[config.mk]
export PLATFORM = asap7
export DESIGN_NAME = id_decode_stage
export DESIGN_NICKNAME = d
export VERILOG_FILES = /design/src/rtl/id_pkg.sv /design/src/rtl/id_regfile.sv /design/src/rtl/id_decode_stage.sv
export SDC_FILE = /design/constraint.sdc
export NUM_CORES = 1
export LEC_CHECK = 0
export BUFFER_PORTS_ARGS = -buffer_cell BUFx3_ASAP7_75t_R
export CAP_MARGIN = 5
export CORE_MARGIN = 0.5
export CORE_UTILIZATION = 30
export CORNER = WC
export DETAILED_ROUTE_END_ITERATION = 10
export PLACE_DENSITY = 0.57
export SYNTH_ARGS = -nofsm -noshare
export SYNTH_HDL_FRONTEND = slang
export SYNTH_SLANG_ARGS = --single-unit
[constraint.sdc]
# times in ps, capacitances in fF
create_clock -name clk -period 869 [get_ports clk]
set_input_delay 86.9 -clock clk [delete_from_list [all_inputs] [get_ports clk]]
set_output_delay 86.9 -clock clk [all_outputs]
set_load 0.5 [all_outputs]
[src/rtl/id_pkg.sv]
// Shared decode definitions: opcode values, opcode classes, operand/writer predicates,
// packet field offsets and the decode FSM state type.
package id_pkg;

    localparam int OPC_W_C = 5;
    typedef logic [OPC_W_C-1:0] opcode_t;

    localparam opcode_t OP_MOV            = 5'h00;
    localparam opcode_t OP_ADD            = 5'h01;
    localparam opcode_t OP_SUB            = 5'h02;
    localparam opcode_t OP_AND            = 5'h03;
    localparam opcode_t OP_OR             = 5'h04;
    localparam opcode_t OP_NOT            = 5'h05;
    localparam opcode_t OP_CMP            = 5'h06;
    localparam opcode_t OP_MULT           = 5'h07;
    localparam opcode_t OP_DIV            = 5'h08;
    localparam opcode_t OP_MOVE_LEFT      = 5'h09;
    localparam opcode_t OP_MOVE_RIGHT     = 5'h0A;
    localparam opcode_t OP_STOP           = 5'h0B;
    localparam opcode_t OP_CONTINUE       = 5'h0C;
    localparam opcode_t OP_OB_CHECK       = 5'h0D;
    localparam opcode_t OP_VELOCITY_GUARD = 5'h0E;

    typedef enum logic [1:0] {
        CLS_ALU     = 2'd0,
        CLS_MOTION  = 2'd1,
        CLS_GUARD   = 2'd2,
        CLS_ILLEGAL = 2'd3
    } opc_class_t;

    typedef enum logic [1:0] {
        IDLE   = 2'd0,
        DECODE = 2'd1,
        SEND   = 2'd2,
        GAP    = 2'd3
    } state_t;

    function automatic opc_class_t opc_class(input opcode_t opc);
        case (opc)
            OP_MOV, OP_ADD, OP_SUB, OP_AND, OP_OR,
            OP_NOT, OP_CMP, OP_MULT, OP_DIV:              return CLS_ALU;
            OP_MOVE_LEFT, OP_MOVE_RIGHT, OP_STOP,
            OP_CONTINUE:                                  return CLS_MOTION;
            OP_OB_CHECK, OP_VELOCITY_GUARD:               return CLS_GUARD;
            default:                                      return CLS_ILLEGAL;
        endcase
    endfunction

    function automatic logic opc_reads(input opcode_t opc);
        return (opc_class(opc) == CLS_ALU) || (opc_class(opc) == CLS_GUARD);
    endfunction

    // CMP only sets flags downstream, so it never owns its rd
    function automatic logic opc_writes(input opcode_t opc);
        return (opc_class(opc) == CLS_ALU) && (opc != OP_CMP);
    endfunction

    function automatic int pkt_rd_lsb();
        return 0;
    endfunction

    function automatic int pkt_opc_lsb(input int addr_w);
        return addr_w;
    endfunction

    function automatic int pkt_opa_lsb(input int addr_w, input int opc_w);
        return addr_w + opc_w;
    endfunction

    function automatic int pkt_opb_lsb(input int addr_w, input int opc_w, input int data_w);
        return addr_w + opc_w + data_w;
    endfunction

endpackage

[src/rtl/id_regfile.sv]
// Register file: flop array, synchronous write, two combinational write-first read ports.
module id_regfile
    import id_pkg::*;
#(
    parameter int DATA_W   = 16,
    parameter int ADDR_W   = 4,
    parameter int NUM_REGS = 16
) (
    input  logic              clk,
    input  logic              reset,
    input  logic              wr_en,
    input  logic [ADDR_W-1:0] wr_addr,
    input  logic [DATA_W-1:0] wr_data,
    input  logic [ADDR_W-1:0] rd_addr_a,
    output logic [DATA_W-1:0] rd_data_a,
    input  logic [ADDR_W-1:0] rd_addr_b,
    output logic [DATA_W-1:0] rd_data_b
);

    logic [DATA_W-1:0] regs_r [NUM_REGS];

    // Write port with synchronous clear of the whole array
    always_ff @(posedge clk) begin
        if (reset) begin
            for (int i = 0; i < NUM_REGS; i++) begin
                regs_r[i] <= '0;
            end
        end else if (wr_en) begin
            regs_r[wr_addr] <= wr_data;
        end else begin
            regs_r[wr_addr] <= regs_r[wr_addr];
        end
    end

    // Read ports forward same-cycle write data
    always_comb begin
        rd_data_a = regs_r[rd_addr_a];
        rd_data_b = regs_r[rd_addr_b];
        if (wr_en && (wr_addr == rd_addr_a)) begin
            rd_data_a = wr_data;
        end else begin
            rd_data_a = regs_r[rd_addr_a];
        end
        if (wr_en && (wr_addr == rd_addr_b)) begin
            rd_data_b = wr_data;
        end else begin
            rd_data_b = regs_r[rd_addr_b];
        end
    end

endmodule

[src/rtl/id_decode_stage.sv]
// Decode stage: captures an instruction from fetch, stalls on scoreboard hazards,
// reads operands and hands a packed {opB, opA, opcode, rd} word to execute.
module id_decode_stage
    import id_pkg::*;
#(
    parameter int DATA_W   = 16,
    parameter int NUM_REGS = 16,
    parameter int ADDR_W   = 4,
    parameter int OPC_W    = 5,
    parameter int INSTR_W  = 32
) (
    input  logic                             clk,
    input  logic                             reset,
    input  logic                             instr_req,
    output logic                             instr_ack,
    input  logic [INSTR_W-1:0]               instruction,
    input  logic [DATA_W-1:0]                WB_data,
    input  logic [ADDR_W-1:0]                WB_reg_addr,
    input  logic                             WB_reg_write,
    output logic                             req,
    input  logic                             ack,
    output logic [2*DATA_W+OPC_W+ADDR_W-1:0] handshake_data,
    output logic                             illegal,
    output logic [NUM_REGS-1:0]              pending
);

    localparam int USED_W      = OPC_W + 3 * ADDR_W;
    localparam int REST_W      = INSTR_W - USED_W;
    localparam int PKT_W       = 2 * DATA_W + OPC_W + ADDR_W;
    localparam int PKT_RD_LSB  = pkt_rd_lsb();
    localparam int PKT_OPC_LSB = pkt_opc_lsb(ADDR_W);
    localparam int PKT_OPA_LSB = pkt_opa_lsb(ADDR_W, OPC_W);
    localparam int PKT_OPB_LSB = pkt_opb_lsb(ADDR_W, OPC_W, DATA_W);

    state_t              state_r, state_n;
    logic [USED_W-1:0]   instr_r;
    logic                capture_s;
    logic                req_r, req_n;
    logic                instr_ack_r, instr_ack_n;
    logic                illegal_r, illegal_n;
    logic [PKT_W-1:0]    hs_r, hs_n;
    logic [NUM_REGS-1:0] pending_r, pending_n;
    logic [NUM_REGS-1:0] wb_mask_s, set_mask_s, pend_eff_s;

    logic [OPC_W-1:0]    opc_s;
    logic [ADDR_W-1:0]   rd_s, rs1_s, rs2_s;
    opc_class_t          cls_s;
    logic                reads_s, writes_s, hazard_s;
    logic [DATA_W-1:0]   opa_s, opb_s;
    logic                unused_rest_s;

    assign unused_rest_s = ^instruction[REST_W-1:0];

    assign opc_s = instr_r[USED_W-1 -: OPC_W];
    assign rd_s  = instr_r[3*ADDR_W-1 -: ADDR_W];
    assign rs1_s = instr_r[2*ADDR_W-1 -: ADDR_W];
    assign rs2_s = instr_r[ADDR_W-1:0];

    assign cls_s    = opc_class(opcode_t'(opc_s));
    assign reads_s  = opc_reads(opcode_t'(opc_s));
    assign writes_s = opc_writes(opcode_t'(opc_s));

    id_regfile #(
        .DATA_W   (DATA_W),
        .ADDR_W   (ADDR_W),
        .NUM_REGS (NUM_REGS)
    ) u_regfile (
        .clk       (clk),
        .reset     (reset),
        .wr_en     (WB_reg_write),
        .wr_addr   (WB_reg_addr),
        .wr_data   (WB_data),
        .rd_addr_a (rs1_s),
        .rd_data_a (opa_s),
        .rd_addr_b (rs2_s),
        .rd_data_b (opb_s)
    );

    // A write-back landing this cycle releases its pending bit for the hazard check
    assign wb_mask_s  = WB_reg_write ? (NUM_REGS'(1) << WB_reg_addr) : '0;
    assign pend_eff_s = pending_r & ~wb_mask_s;
    assign hazard_s   = (reads_s && (pend_eff_s[rs1_s] || pend_eff_s[rs2_s]))
                     || (writes_s && pend_eff_s[rd_s]);
    assign pending_n  = (pending_r & ~wb_mask_s) | set_mask_s;

    // Next-state and next-output logic
    always_comb begin
        state_n     = state_r;
        req_n       = req_r;
        instr_ack_n = 1'b0;
        illegal_n   = 1'b0;
        hs_n        = hs_r;
        set_mask_s  = '0;
        capture_s   = 1'b0;
        case (state_r)
            IDLE: begin
                if (instr_req) begin
                    capture_s   = 1'b1;
                    instr_ack_n = 1'b1;
                    state_n     = DECODE;
                end else begin
                    state_n = IDLE;
                end
            end
            DECODE: begin
                if (cls_s == CLS_ILLEGAL) begin
                    illegal_n = 1'b1;
                    state_n   = IDLE;
                end else if (hazard_s) begin
                    state_n = DECODE;
                end else begin
                    hs_n[PKT_RD_LSB  +: ADDR_W] = rd_s;
                    hs_n[PKT_OPC_LSB +: OPC_W]  = opc_s;
                    hs_n[PKT_OPA_LSB +: DATA_W] = reads_s ? opa_s : '0;
                    hs_n[PKT_OPB_LSB +: DATA_W] = reads_s ? opb_s : '0;
                    set_mask_s = writes_s ? (NUM_REGS'(1) << rd_s) : '0;
                    req_n      = 1'b1;
                    state_n    = SEND;
                end
            end
            SEND: begin
                if (ack) begin
                    req_n   = 1'b0;
                    state_n = GAP;
                end else begin
                    state_n = SEND;
                end
            end
            GAP: begin
                req_n   = 1'b0;
                state_n = IDLE;
            end
            default: begin
                req_n   = 1'b0;
                state_n = IDLE;
            end
        endcase
    end

    // State, registered outputs, scoreboard and instruction latch
    always_ff @(posedge clk) begin
        if (reset) begin
            state_r     <= IDLE;
            req_r       <= 1'b0;
            instr_ack_r <= 1'b0;
            illegal_r   <= 1'b0;
            hs_r        <= '0;
            pending_r   <= '0;
            instr_r     <= '0;
        end else begin
            state_r     <= state_n;
            req_r       <= req_n;
            instr_ack_r <= instr_ack_n;
            illegal_r   <= illegal_n;
            hs_r        <= hs_n;
            pending_r   <= pending_n;
            if (capture_s) begin
                instr_r <= instruction[INSTR_W-1 -: USED_W];
            end else begin
                instr_r <= instr_r;
            end
        end
    end

    assign req            = req_r;
    assign instr_ack      = instr_ack_r;
    assign illegal        = illegal_r;
    assign handshake_data = hs_r;
    assign pending        = pending_r;

endmodule

**Yosys cells after proc, flatten, opt, wreduce, memory -nomap -nowiden**

Memories as Yosys holds them, arrays and structs flattened. A register that Yosys moved wholly into a read port is not among the register bits.
Cells that the tools add are included.

- Flip-flop bits (word level): 79
- RAM bits: 256
- Bits in read-only memories: 128
- Input bits: 57
- Word-level logic and storage cells: 108
- Memories: 5

- $lt $le $gt $ge: 3
- Equal/unequal tests: 12
- Shift-type cells: 2
- Mux-type cells: 55
- Bitwise logic cells: 7
- Reduce and logical (&&, ||, !) cells: 17

Memory list:

| name | words | width | read ports | clocked after memory_dff | wr ports | RTL line | RTL |
|---|---|---|---|---|---|---|---|
| u_regfile.regs_r | 16 | 16 | 2 | 2 | 16 | id_regfile.sv:20 | `logic [DATA_W-1:0] regs_r [NUM_REGS];` |
| (name not given) | 16 | 2 | 1 | 1 | 0 | id_pkg.sv:39 | `case (opc)` |
| (name not given) | 16 | 2 | 1 | 1 | 0 | id_pkg.sv:39 |  |
| (name not given) | 16 | 2 | 1 | 1 | 0 | id_pkg.sv:39 |  |
| (name not given) | 16 | 2 | 1 | 1 | 0 | id_pkg.sv:39 |  |

Operators with widths:

| operator | count |
|---|---|
| 16-bit 2-to-1 mux | 11 |
| 4-bit 2-to-1 mux | 13 |
| 1-bit by 4-bit left shift with 16-bit output (first input constant) | 2 |
| 1-bit 2-to-1 mux | 20 |
| 16-bit AND | 1 |
| 16-bit inverter | 1 |
| 16-bit bitwise OR | 1 |
| 16-bit OR reduction | 1 |
| 4-bit by 5-bit < comparator with 1-bit output (second input constant) | 3 |
| 1-bit binary-select mux with 4-bit select | 3 |
| 2-bit 2-to-1 mux | 6 |
| 2-bit equality test (second input constant) | 4 |
| 4-bit equality test | 2 |
| 2-bit one-hot mux with 4 select lines | 1 |
| 2-bit zero test | 3 |
| 2-bit inequality test (second input constant) | 3 |
| 1-bit logical AND | 5 |
| 5-bit by 3-bit inequality test with 1-bit output (second input constant) | 1 |
| 4-bit AND reduction | 1 |
| 1-bit logical OR | 3 |
| 1-bit inverter | 3 |
| 1-bit one-hot mux with 3 select lines | 1 |
| 3-bit AND reduction | 1 |
| 3-bit nonzero test | 1 |
| other kinds (5) | 5 |

**Longest topological paths before layout**

Gate-level depths: netlist of the first run.

- Depth after elaboration: 13
- Mapped depth: 12

**By module**

Synthesis of the first run repeated with hierarchy kept, for this count alone.

- Cell total of the unflattened synthesis: 2462
- Area, all modules: 300.596 um^2

Modules (own cells, without submodules):

| module | instances | cells each | area each (um^2) | seq. area each (um^2) |
|---|---|---|---|---|
| id_regfile | 1 | 1870 | 231.487 | 74.650 |
| id_decode_stage | 1 | 592 | 69.109 | 23.620 |

**Least setup slack after synthesis of the first run**

Ideal clock, no wire load.

- Kind: input to register
- Start: in WB_reg_addr[3]
- End: reg pending_r[5] (netlist: pending[5])
- Setup time: 27.3 ps
- Arrival: 535.5 ps
- Required time: 841.7 ps
- Path slack: 306.2 ps
- Stages on the path: 10
- Buffers on the path: 2
- Path through: BUFx6f INVx1 AND5x1 OA33x2 AO21x1 AND4x1 AO31x2 AND3x4 AO32x1 BUFx3

- Longest elaborated chain between the ends: 13
- Elaborated cells on any way between the ends: 18
- Classes of those cells: shift (1); mux (10); bitwise (3); reduce/logical (4)

RTL lines:

| item | RTL line | RTL |
|---|---|---|
| start: declaration | id_decode_stage.sv:18 | `input logic [ADDR_W-1:0] WB_reg_addr,` |
| 1-bit by 4-bit left shift with 16-bit output * | id_decode_stage.sv:80 | `assign wb_mask_s = WB_reg_write ? (NUM_REGS'(1) << WB_reg_addr) : '0;` |
| 16-bit 2-to-1 mux * | id_decode_stage.sv:80 |  |
| 16-bit inverter * | id_decode_stage.sv:81, id_decode_stage.sv:84 |  |
| 16-bit AND * | id_decode_stage.sv:81, id_decode_stage.sv:84 |  |
| 1-bit binary-select mux with 4-bit select | id_decode_stage.sv:82 | `assign hazard_s = (reads_s && (pend_eff_s[rs1_s] \|\| pend_eff_s[rs2_s]))` |
| 1-bit 2-to-1 mux (not written as such) | id_decode_stage.sv:82 |  |
| 1-bit logical OR | id_decode_stage.sv:82 |  |
| 1-bit logical AND | id_decode_stage.sv:82 |  |
| 1-bit logical OR | id_decode_stage.sv:83 | `\|\| (writes_s && pend_eff_s[rd_s]);` |
| 16-bit 2-to-1 mux | id_decode_stage.sv:109 | `end else if (hazard_s) begin` |
| 16-bit 2-to-1 mux | id_decode_stage.sv:106 | `if (cls_s == CLS_ILLEGAL) begin` |
| 16-bit 2-to-1 mux | id_decode_stage.sv:95 | `case (state_r)` |
| 16-bit bitwise OR * | id_decode_stage.sv:84 | `assign pending_n = (pending_r & ~wb_mask_s) \| set_mask_s;` |
| end signal: assignment | id_decode_stage.sv:156 | `pending_r <= pending_n;` |
| end: declaration | id_decode_stage.sv:42 | `logic [NUM_REGS-1:0] pending_r, pending_n;` |

Every way passes the cells marked *; elsewhere a longest branch is shown, timed or not. The select of a mux whose other input is x is not followed.
A chain may end at the register's enable or synchronous reset.

==> results of run 1 <==
==> worst paths after layout <==
check                          from            endpoint  slack (ps)
setup / recovery           register  handshake_data[23]         191
setup reg to reg           register  handshake_data[23]         191
hold / removal      instruction[29]         instr_r[14]           7
hold reg to reg   handshake_data[0]   handshake_data[0]          87
==> cell usage after synthesis <==
library cell,n
AND2x2,15
AND3x1,54
AND3x2,3
AND3x4,2
AND4x1,9
AND5x1,2
AND5x2,1
AO21x1,109
AO31x2,2
AO32x1,37
AOI211x1,10
AOI21x1,2
AOI221x1,4
BUFx12f,3
BUFx2,505
BUFx3,12
BUFx6f,14
DFFHQNx1,345
INVx1,221
INVx2,1
INVx3,1
NAND2x1,406
NAND2x2,3
NAND3x2,1
NOR2x1,56
NOR2x2,1
OA211x2,565
OA21x2,37
OA33x2,17
OAI21x1,10
OR2x2,104
OR3x1,134
OR4x1,9
OR5x1,8
XNOR2x2,9
==> critical path, cell delays in order, from the launching register on <==
cell,delay [ps]
DFFHQNx3,97
BUFx6f,92
BUFx2,126
NAND2x1,24
OA211x2,58
AO21x1,37
OA211x2,55
NOR2x1,21
NAND2x1,13
OA211x2,67
OA21x2,42
==> state kept, by name, summed over array words and instances, names as in the netlist, named ones only <==
register / flops
u_regfile.regs_r: 256
handshake_data: 41
instr_r: 17
pending: 16
state_r: 2
illegal: 1
instr_ack: 1
req: 1
==> what timing repair did <==
item / in CTS / in global routing
setup buffers: 0 / 0
hold buffers: 12 / 0
endpoints found under the hold margin: 18 / 0
==> kinds of logic after synthesis <==
group	after synthesis	share of synthesized area
xor gates and xnor gates	9	0.00458
and+or+nand+nor	808	0.229
AOI/OAI and AO/OA	793	0.287
DFF	345	0.319
buffers and inverters	757	0.160
==> layout make-up <==
class / instances / area, sq um
Tap cell: 298 / 8.69
Clock inverter: 11 / 1.17
Timing Repair Buffer: 175 / 15.1
Fill cell: 4682 / 731
Sequential cell: 345 / 101
Inverter: 223 / 9.90
Clock buffer: 30 / 8.30
Multi-Input combinational cell: 1610 / 164
==> report_power, final <==
| part | internal [mW] | total (mW) | switching, mW |
|---|---|---|---|
| Combinational | 0.141 | 0.297 | 0.154 |
| Sequential | 0.411 | 0.429 | 0.0162 |
| Clock | 0.163 | 0.307 | 0.144 |
==> routing by layer <==
| metal | global-route usage | share of wire | up-vias |
|---|---|---|---|
| M5 | 0.0142 | 0.023 | 2 |
| M6 | 0 | 0.00047 | 0 |
| M1 | - | - | 8490 |
| M4 | 0.0176 | 0.094 | 157 |
| M3 | 0.175 | 0.48 | 1472 |
| M2 | 0.223 | 0.41 | 13208 |
| M7 | 0 | 0 | - |
==> per-stage QoR <==
stage	total power [mW]	area (sq um)	utilization	hold WS, ps
after floorplan	0.686	315	-	82.6
after global placement	0.734	298	0.286	86.5
after detailed placement	0.734	298	0.286	85.8
after CTS	1.03	308	0.296	0.445
after global routing	1.06	308	0.296	0.404
final	1.03	308	0.296	7.11
==> metrics.txt, run 1 <==
Detail Placement HPWL=5.26 mm; YS warnings=1; R2R depth=10; final period utilization=0.780; Fin Clk Skew=12.5 ps; cells after synthesis=2712; CP Launch Type=register; Sink Count=345; Yosys reg bits=345; wire length per cell=3.19 um; Slew Limit Fails=41; non-filler cells, final=2692; Worst EP required=997 ps; final-report hold violation count=0; CTS max path bufs=3; first-pass GRT wire length=12.1 mm; hold depth=2; Peak Freq=1480 MHz; Final WS setup=191 ps; Cell Rows=119; Port Buffers=101; Max VDD drop=3.08 mV; Max FO, Critical Path=91; most common cell after layout, fill and taps aside=OA211x2; GR Util All Layers=0.0884; max-cap violation count=0; Synth top area share=0.319; starting density of the core=0.303; fin nets=2435; IO Pins=117; vias per cell=8.67; Worst-Skew Late Latency=136 ps; Arr. time, crit path=806 ps; vias in the first global route=19005; n_diodes=0; DRC=0; Setup WS pre-CTS=126 ps; H-tree levels=1; Worst-Margin Slew=368 ps; sequential fraction of the synthesis area=0.319; status=finished, violations left; Syn-to-layout area delta=-2.29%; top post-synthesis cells by area=DFFHQNx1, OA211x2, BUFx2; CTS tree=done; slew margin rel.=-0.149; Iter 0 DRT Violations=801; Clock Tree Root=BUFx8; final setup violation count=0; TritonCTS Buffers=23; Distinct cells, synth=35; Die H=33.4 um; Worst Path Class, Setup=reg -> reg; Worst-path clk slew=23 ps; post-route ant nets=0; cell area power density=3350 nW/um^2; vias post-DR=23329; Period minus WS final=678 ps; Cells after DPL=2639; die area=1120 sq um; Min-Delay Path Class=in -> reg; DRT Pass-1 Iters=4; mapped cell area=315 sq um; DRT Wirelength=8.58 mm; M2 wire length=3.48 mm; RD Place Congestion=0.575; pin count of the biggest net entering global routing=96; Die X=33.4 um; share of cells above drive strength 1=0.413; Mean Syn Cell Area=0.116 sq um; area of the core=1040 sq um; crit end category=register; setup_tns=0 ps; area leader, netlist=DFFHQNx1; Leak=4180 nW; RSZ-0062 raised after global routing=false; commonest non-fill, non-tap cells in the layout=OA211x2, NAND2x1, DFFHQNx1; global route total overflow=0; M4 routed WL=810 um; WL M3=4.09 mm; Syn Nets=2769; failing checks=max-slew violations; CTS resizes=0
(Power assumes the default switching activity.)
==> run 2, diff against run 1 <==
PLACE_DENSITY = 0.59   (was 0.57)
clock period = 570 ps   (was 869 ps; I/O delays follow)
==> run 2 against run 1 <==
The flow now finishes without violations; flip-flop and latch count unchanged; first-iteration DRC count down 18%; design area up 3.1%; sequential share of layout area down 0.99 points; power up 52%; die area unchanged; via count up 1.0%; maximum frequency up 22%; non-clock buffer count up 107; critical path depth down 1; core utilization up 0.92 points.
==> metrics.txt, run 2 (synthesized netlist as in run 1, its figures left out) <==
Internal=1.10 mW (+54%); Die X=33.4 um (unchanged); crit-path max cell delay=123 ps (-3 ps); first-pass GRT wire length=12.1 mm (about the same); switching share of power=0.299 (-0.00495); Crit-path slowest cell=DFFHQNx3; final setup violation count=0 (unchanged); Setup WS pre-CTS=10.6 ps (-115 ps); Final WS setup=14.2 ps (-177 ps); Flop pwr share=0.415 (about the same); Die H=33.4 um (unchanged); Period minus WS final=556 ps (-122 ps); Clock Power Share=0.286 (-0.011); cell area power density=4950 nW/um^2 (+48%); share of cells above drive strength 1=0.438 (+0.0249); Arr. time, crit path=684 ps (-123 ps); Worst Hold Launch=instruction[26]; CTS tree=done; Worst-Skew Late Latency=136 ps (about the same); H-tree levels=1 (unchanged); CTS max path bufs=3 (unchanged); Slew Limit Fails=0 (-100%); Cells after DPL=2702 (+2.4%); hold depth=4 (+2); Max VDD drop=4.24 mV (+38%); most common cell after layout, fill and taps aside=OA211x2; CP Launch Type=register; Max FO, Critical Path=45 (-51%); Biggest register=u_regfile.regs_r; IO Pins=117 (unchanged); GR Util All Layers=0.0870 (-0.00136); Syn-to-layout area delta=0.754%; CTS resizes=0 (unchanged); Fin Clk Skew=12.3 ps (-0.135 ps); starting density of the core=0.303 (unchanged); post-route ant nets=0 (unchanged); worst r2r dst=handshake_data[12]; max-cap violation count=0 (unchanged); vias post-DR=23568 (+1.0%); setup_tns=0 ps (unchanged); TritonCTS Buffers=22 (-4.3%); Sink Count=345 (unchanged); Min-Delay Path Class=in -> reg; Reg2Reg Setup Slack=14 ps (-177 ps); fin nets=2541 (+4.4%); pin count of the biggest net entering global routing=74 (-23%); DRT Pass-1 Iters=4 (unchanged); vias in the first global route=19865 (+4.5%); number of flip-flops in the largest register=256 (unchanged); DRC=0 (unchanged); global route total overflow=0 (unchanged); most frequent CP cell=OA211x2; Leak=4360 nW (+4.3%); die area=1120 sq um (unchanged); hold_ws=18.9 ps (+11.8 ps); final period utilization=0.975 (+0.195); area of the core=1040 sq um (unchanged); CP Cell Sequence=BUFx5, NAND2x1, OA211x2, OR3x1, OA211x2, NOR2x1, NAND2x1, OA211x2, OA21x2; Worst-Margin Slew=222 ps (-146 ps); R2R depth=9 (-1); n_diodes=0 (unchanged); status=complete, no violations; Clock Tree Root=BUFx8; commonest non-fill, non-tap cells in the layout=OA211x2, NAND2x1, DFFHQNx1; non-filler cells, final=2798 (+3.9%); Peak Freq=1800 MHz (+22%); vias per cell=8.42 (-2.8%); Detail Placement HPWL=5.47 mm (+3.8%); RD Place Congestion=0.567 (-1.4%); DRT Wirelength=8.39 mm (-2.1%); Worst Path Class, Setup=reg -> reg; crit end category=register; Cell Rows=119 (unchanged); Port Buffers=101 (unchanged); Iter 0 DRT Violations=657 (-18%); Min-Delay Endpoint=instr_r[11]; Sw Pwr=470 uW (+50%); Worst EP required=698 ps (-300 ps); slew margin rel.=0.307 (+0.456); final-report hold violation count=0 (unchanged); Worst-path clk slew=23 ps (about the same); Combinational Power Share=0.298 (+0.010); RSZ-0062 raised after global routing=false; wire length per cell=3.00 um (-5.9%)
==> run 2: cell count changes in the layout (fill, tap and decap cells not counted), sizes merged <==
cell,delta
BUF,+114
INV,-8
==> run 2: how the worst max path moves through the flow <==
stage / startpoint / to / slack [ps] / cells after the start
after floorplan: WB_reg_addr[3] / pending[5] / 37 / 10
after global placement: WB_reg_addr[1] / handshake_data[34] / 13 / 10
after detailed placement: WB_reg_addr[1] / handshake_data[34] / 11 / 10
after CTS: register / handshake_data[32] / 12 / 9
after global routing: register / handshake_data[12] / 1 / 9
final: register / handshake_data[12] / 14 / 9
==> run 2: critical path: cells and delay by family (launching register included) <==
family,cells,cell delay (ps)
AO/OA/AOI/OAI,4,214
flip-flops,1,123
AND/OR/NAND/NOR,4,101
buffers and inverters,1,97
==> run 2: timing repair <==
action                     4_1_cts  5_1_grt
hold buffers                    53        1
setup endpoints to repair        0        6
hold endpoints to repair       195        2
setup buffers                    0        2
==> run 2: through the flow <==
stage,util,total power [mW],instance area [sq um]
after global placement,0.293,1.13,304
after floorplan,-,1.04,315
final,0.306,1.57,318
after global routing,0.306,1.61,318
after detailed placement,0.293,1.13,304
after CTS,0.305,1.57,317
==> run 2: power groups by stage <==
stage	sequential [mW]	clock, mW	combinational (mW)
floorplan	0.664	0	0.379
global placement	0.673	0	0.458
detailed placement	0.673	0	0.459
CTS	0.654	0.453	0.465
global route	0.654	0.469	0.490
finish	0.652	0.450	0.469
==> run 2: area by class of cell <==
type / count / area [sq um]
fill: 4727 / 722
multi-input combinational: 1610 / 164
sequential: 345 / 101
timing repair buffer: 282 / 25.1
inverter: 223 / 9.90
tap: 298 / 8.69
clock buffer: 37 / 8.53
clock inverter: 3 / 0.525
==> run 2: routing by layer <==
layer  wire length (um)  share of wire  global-route usage  vias up
M1                    -              -                   -     8702
M6                    0              0                   0        0
M7                    0              0                   0        -
M5                  170          0.020              0.0124        0
M3                 4000           0.48               0.173     1477
M4                  910           0.11              0.0222      165
M2                 3310           0.39               0.215    13224
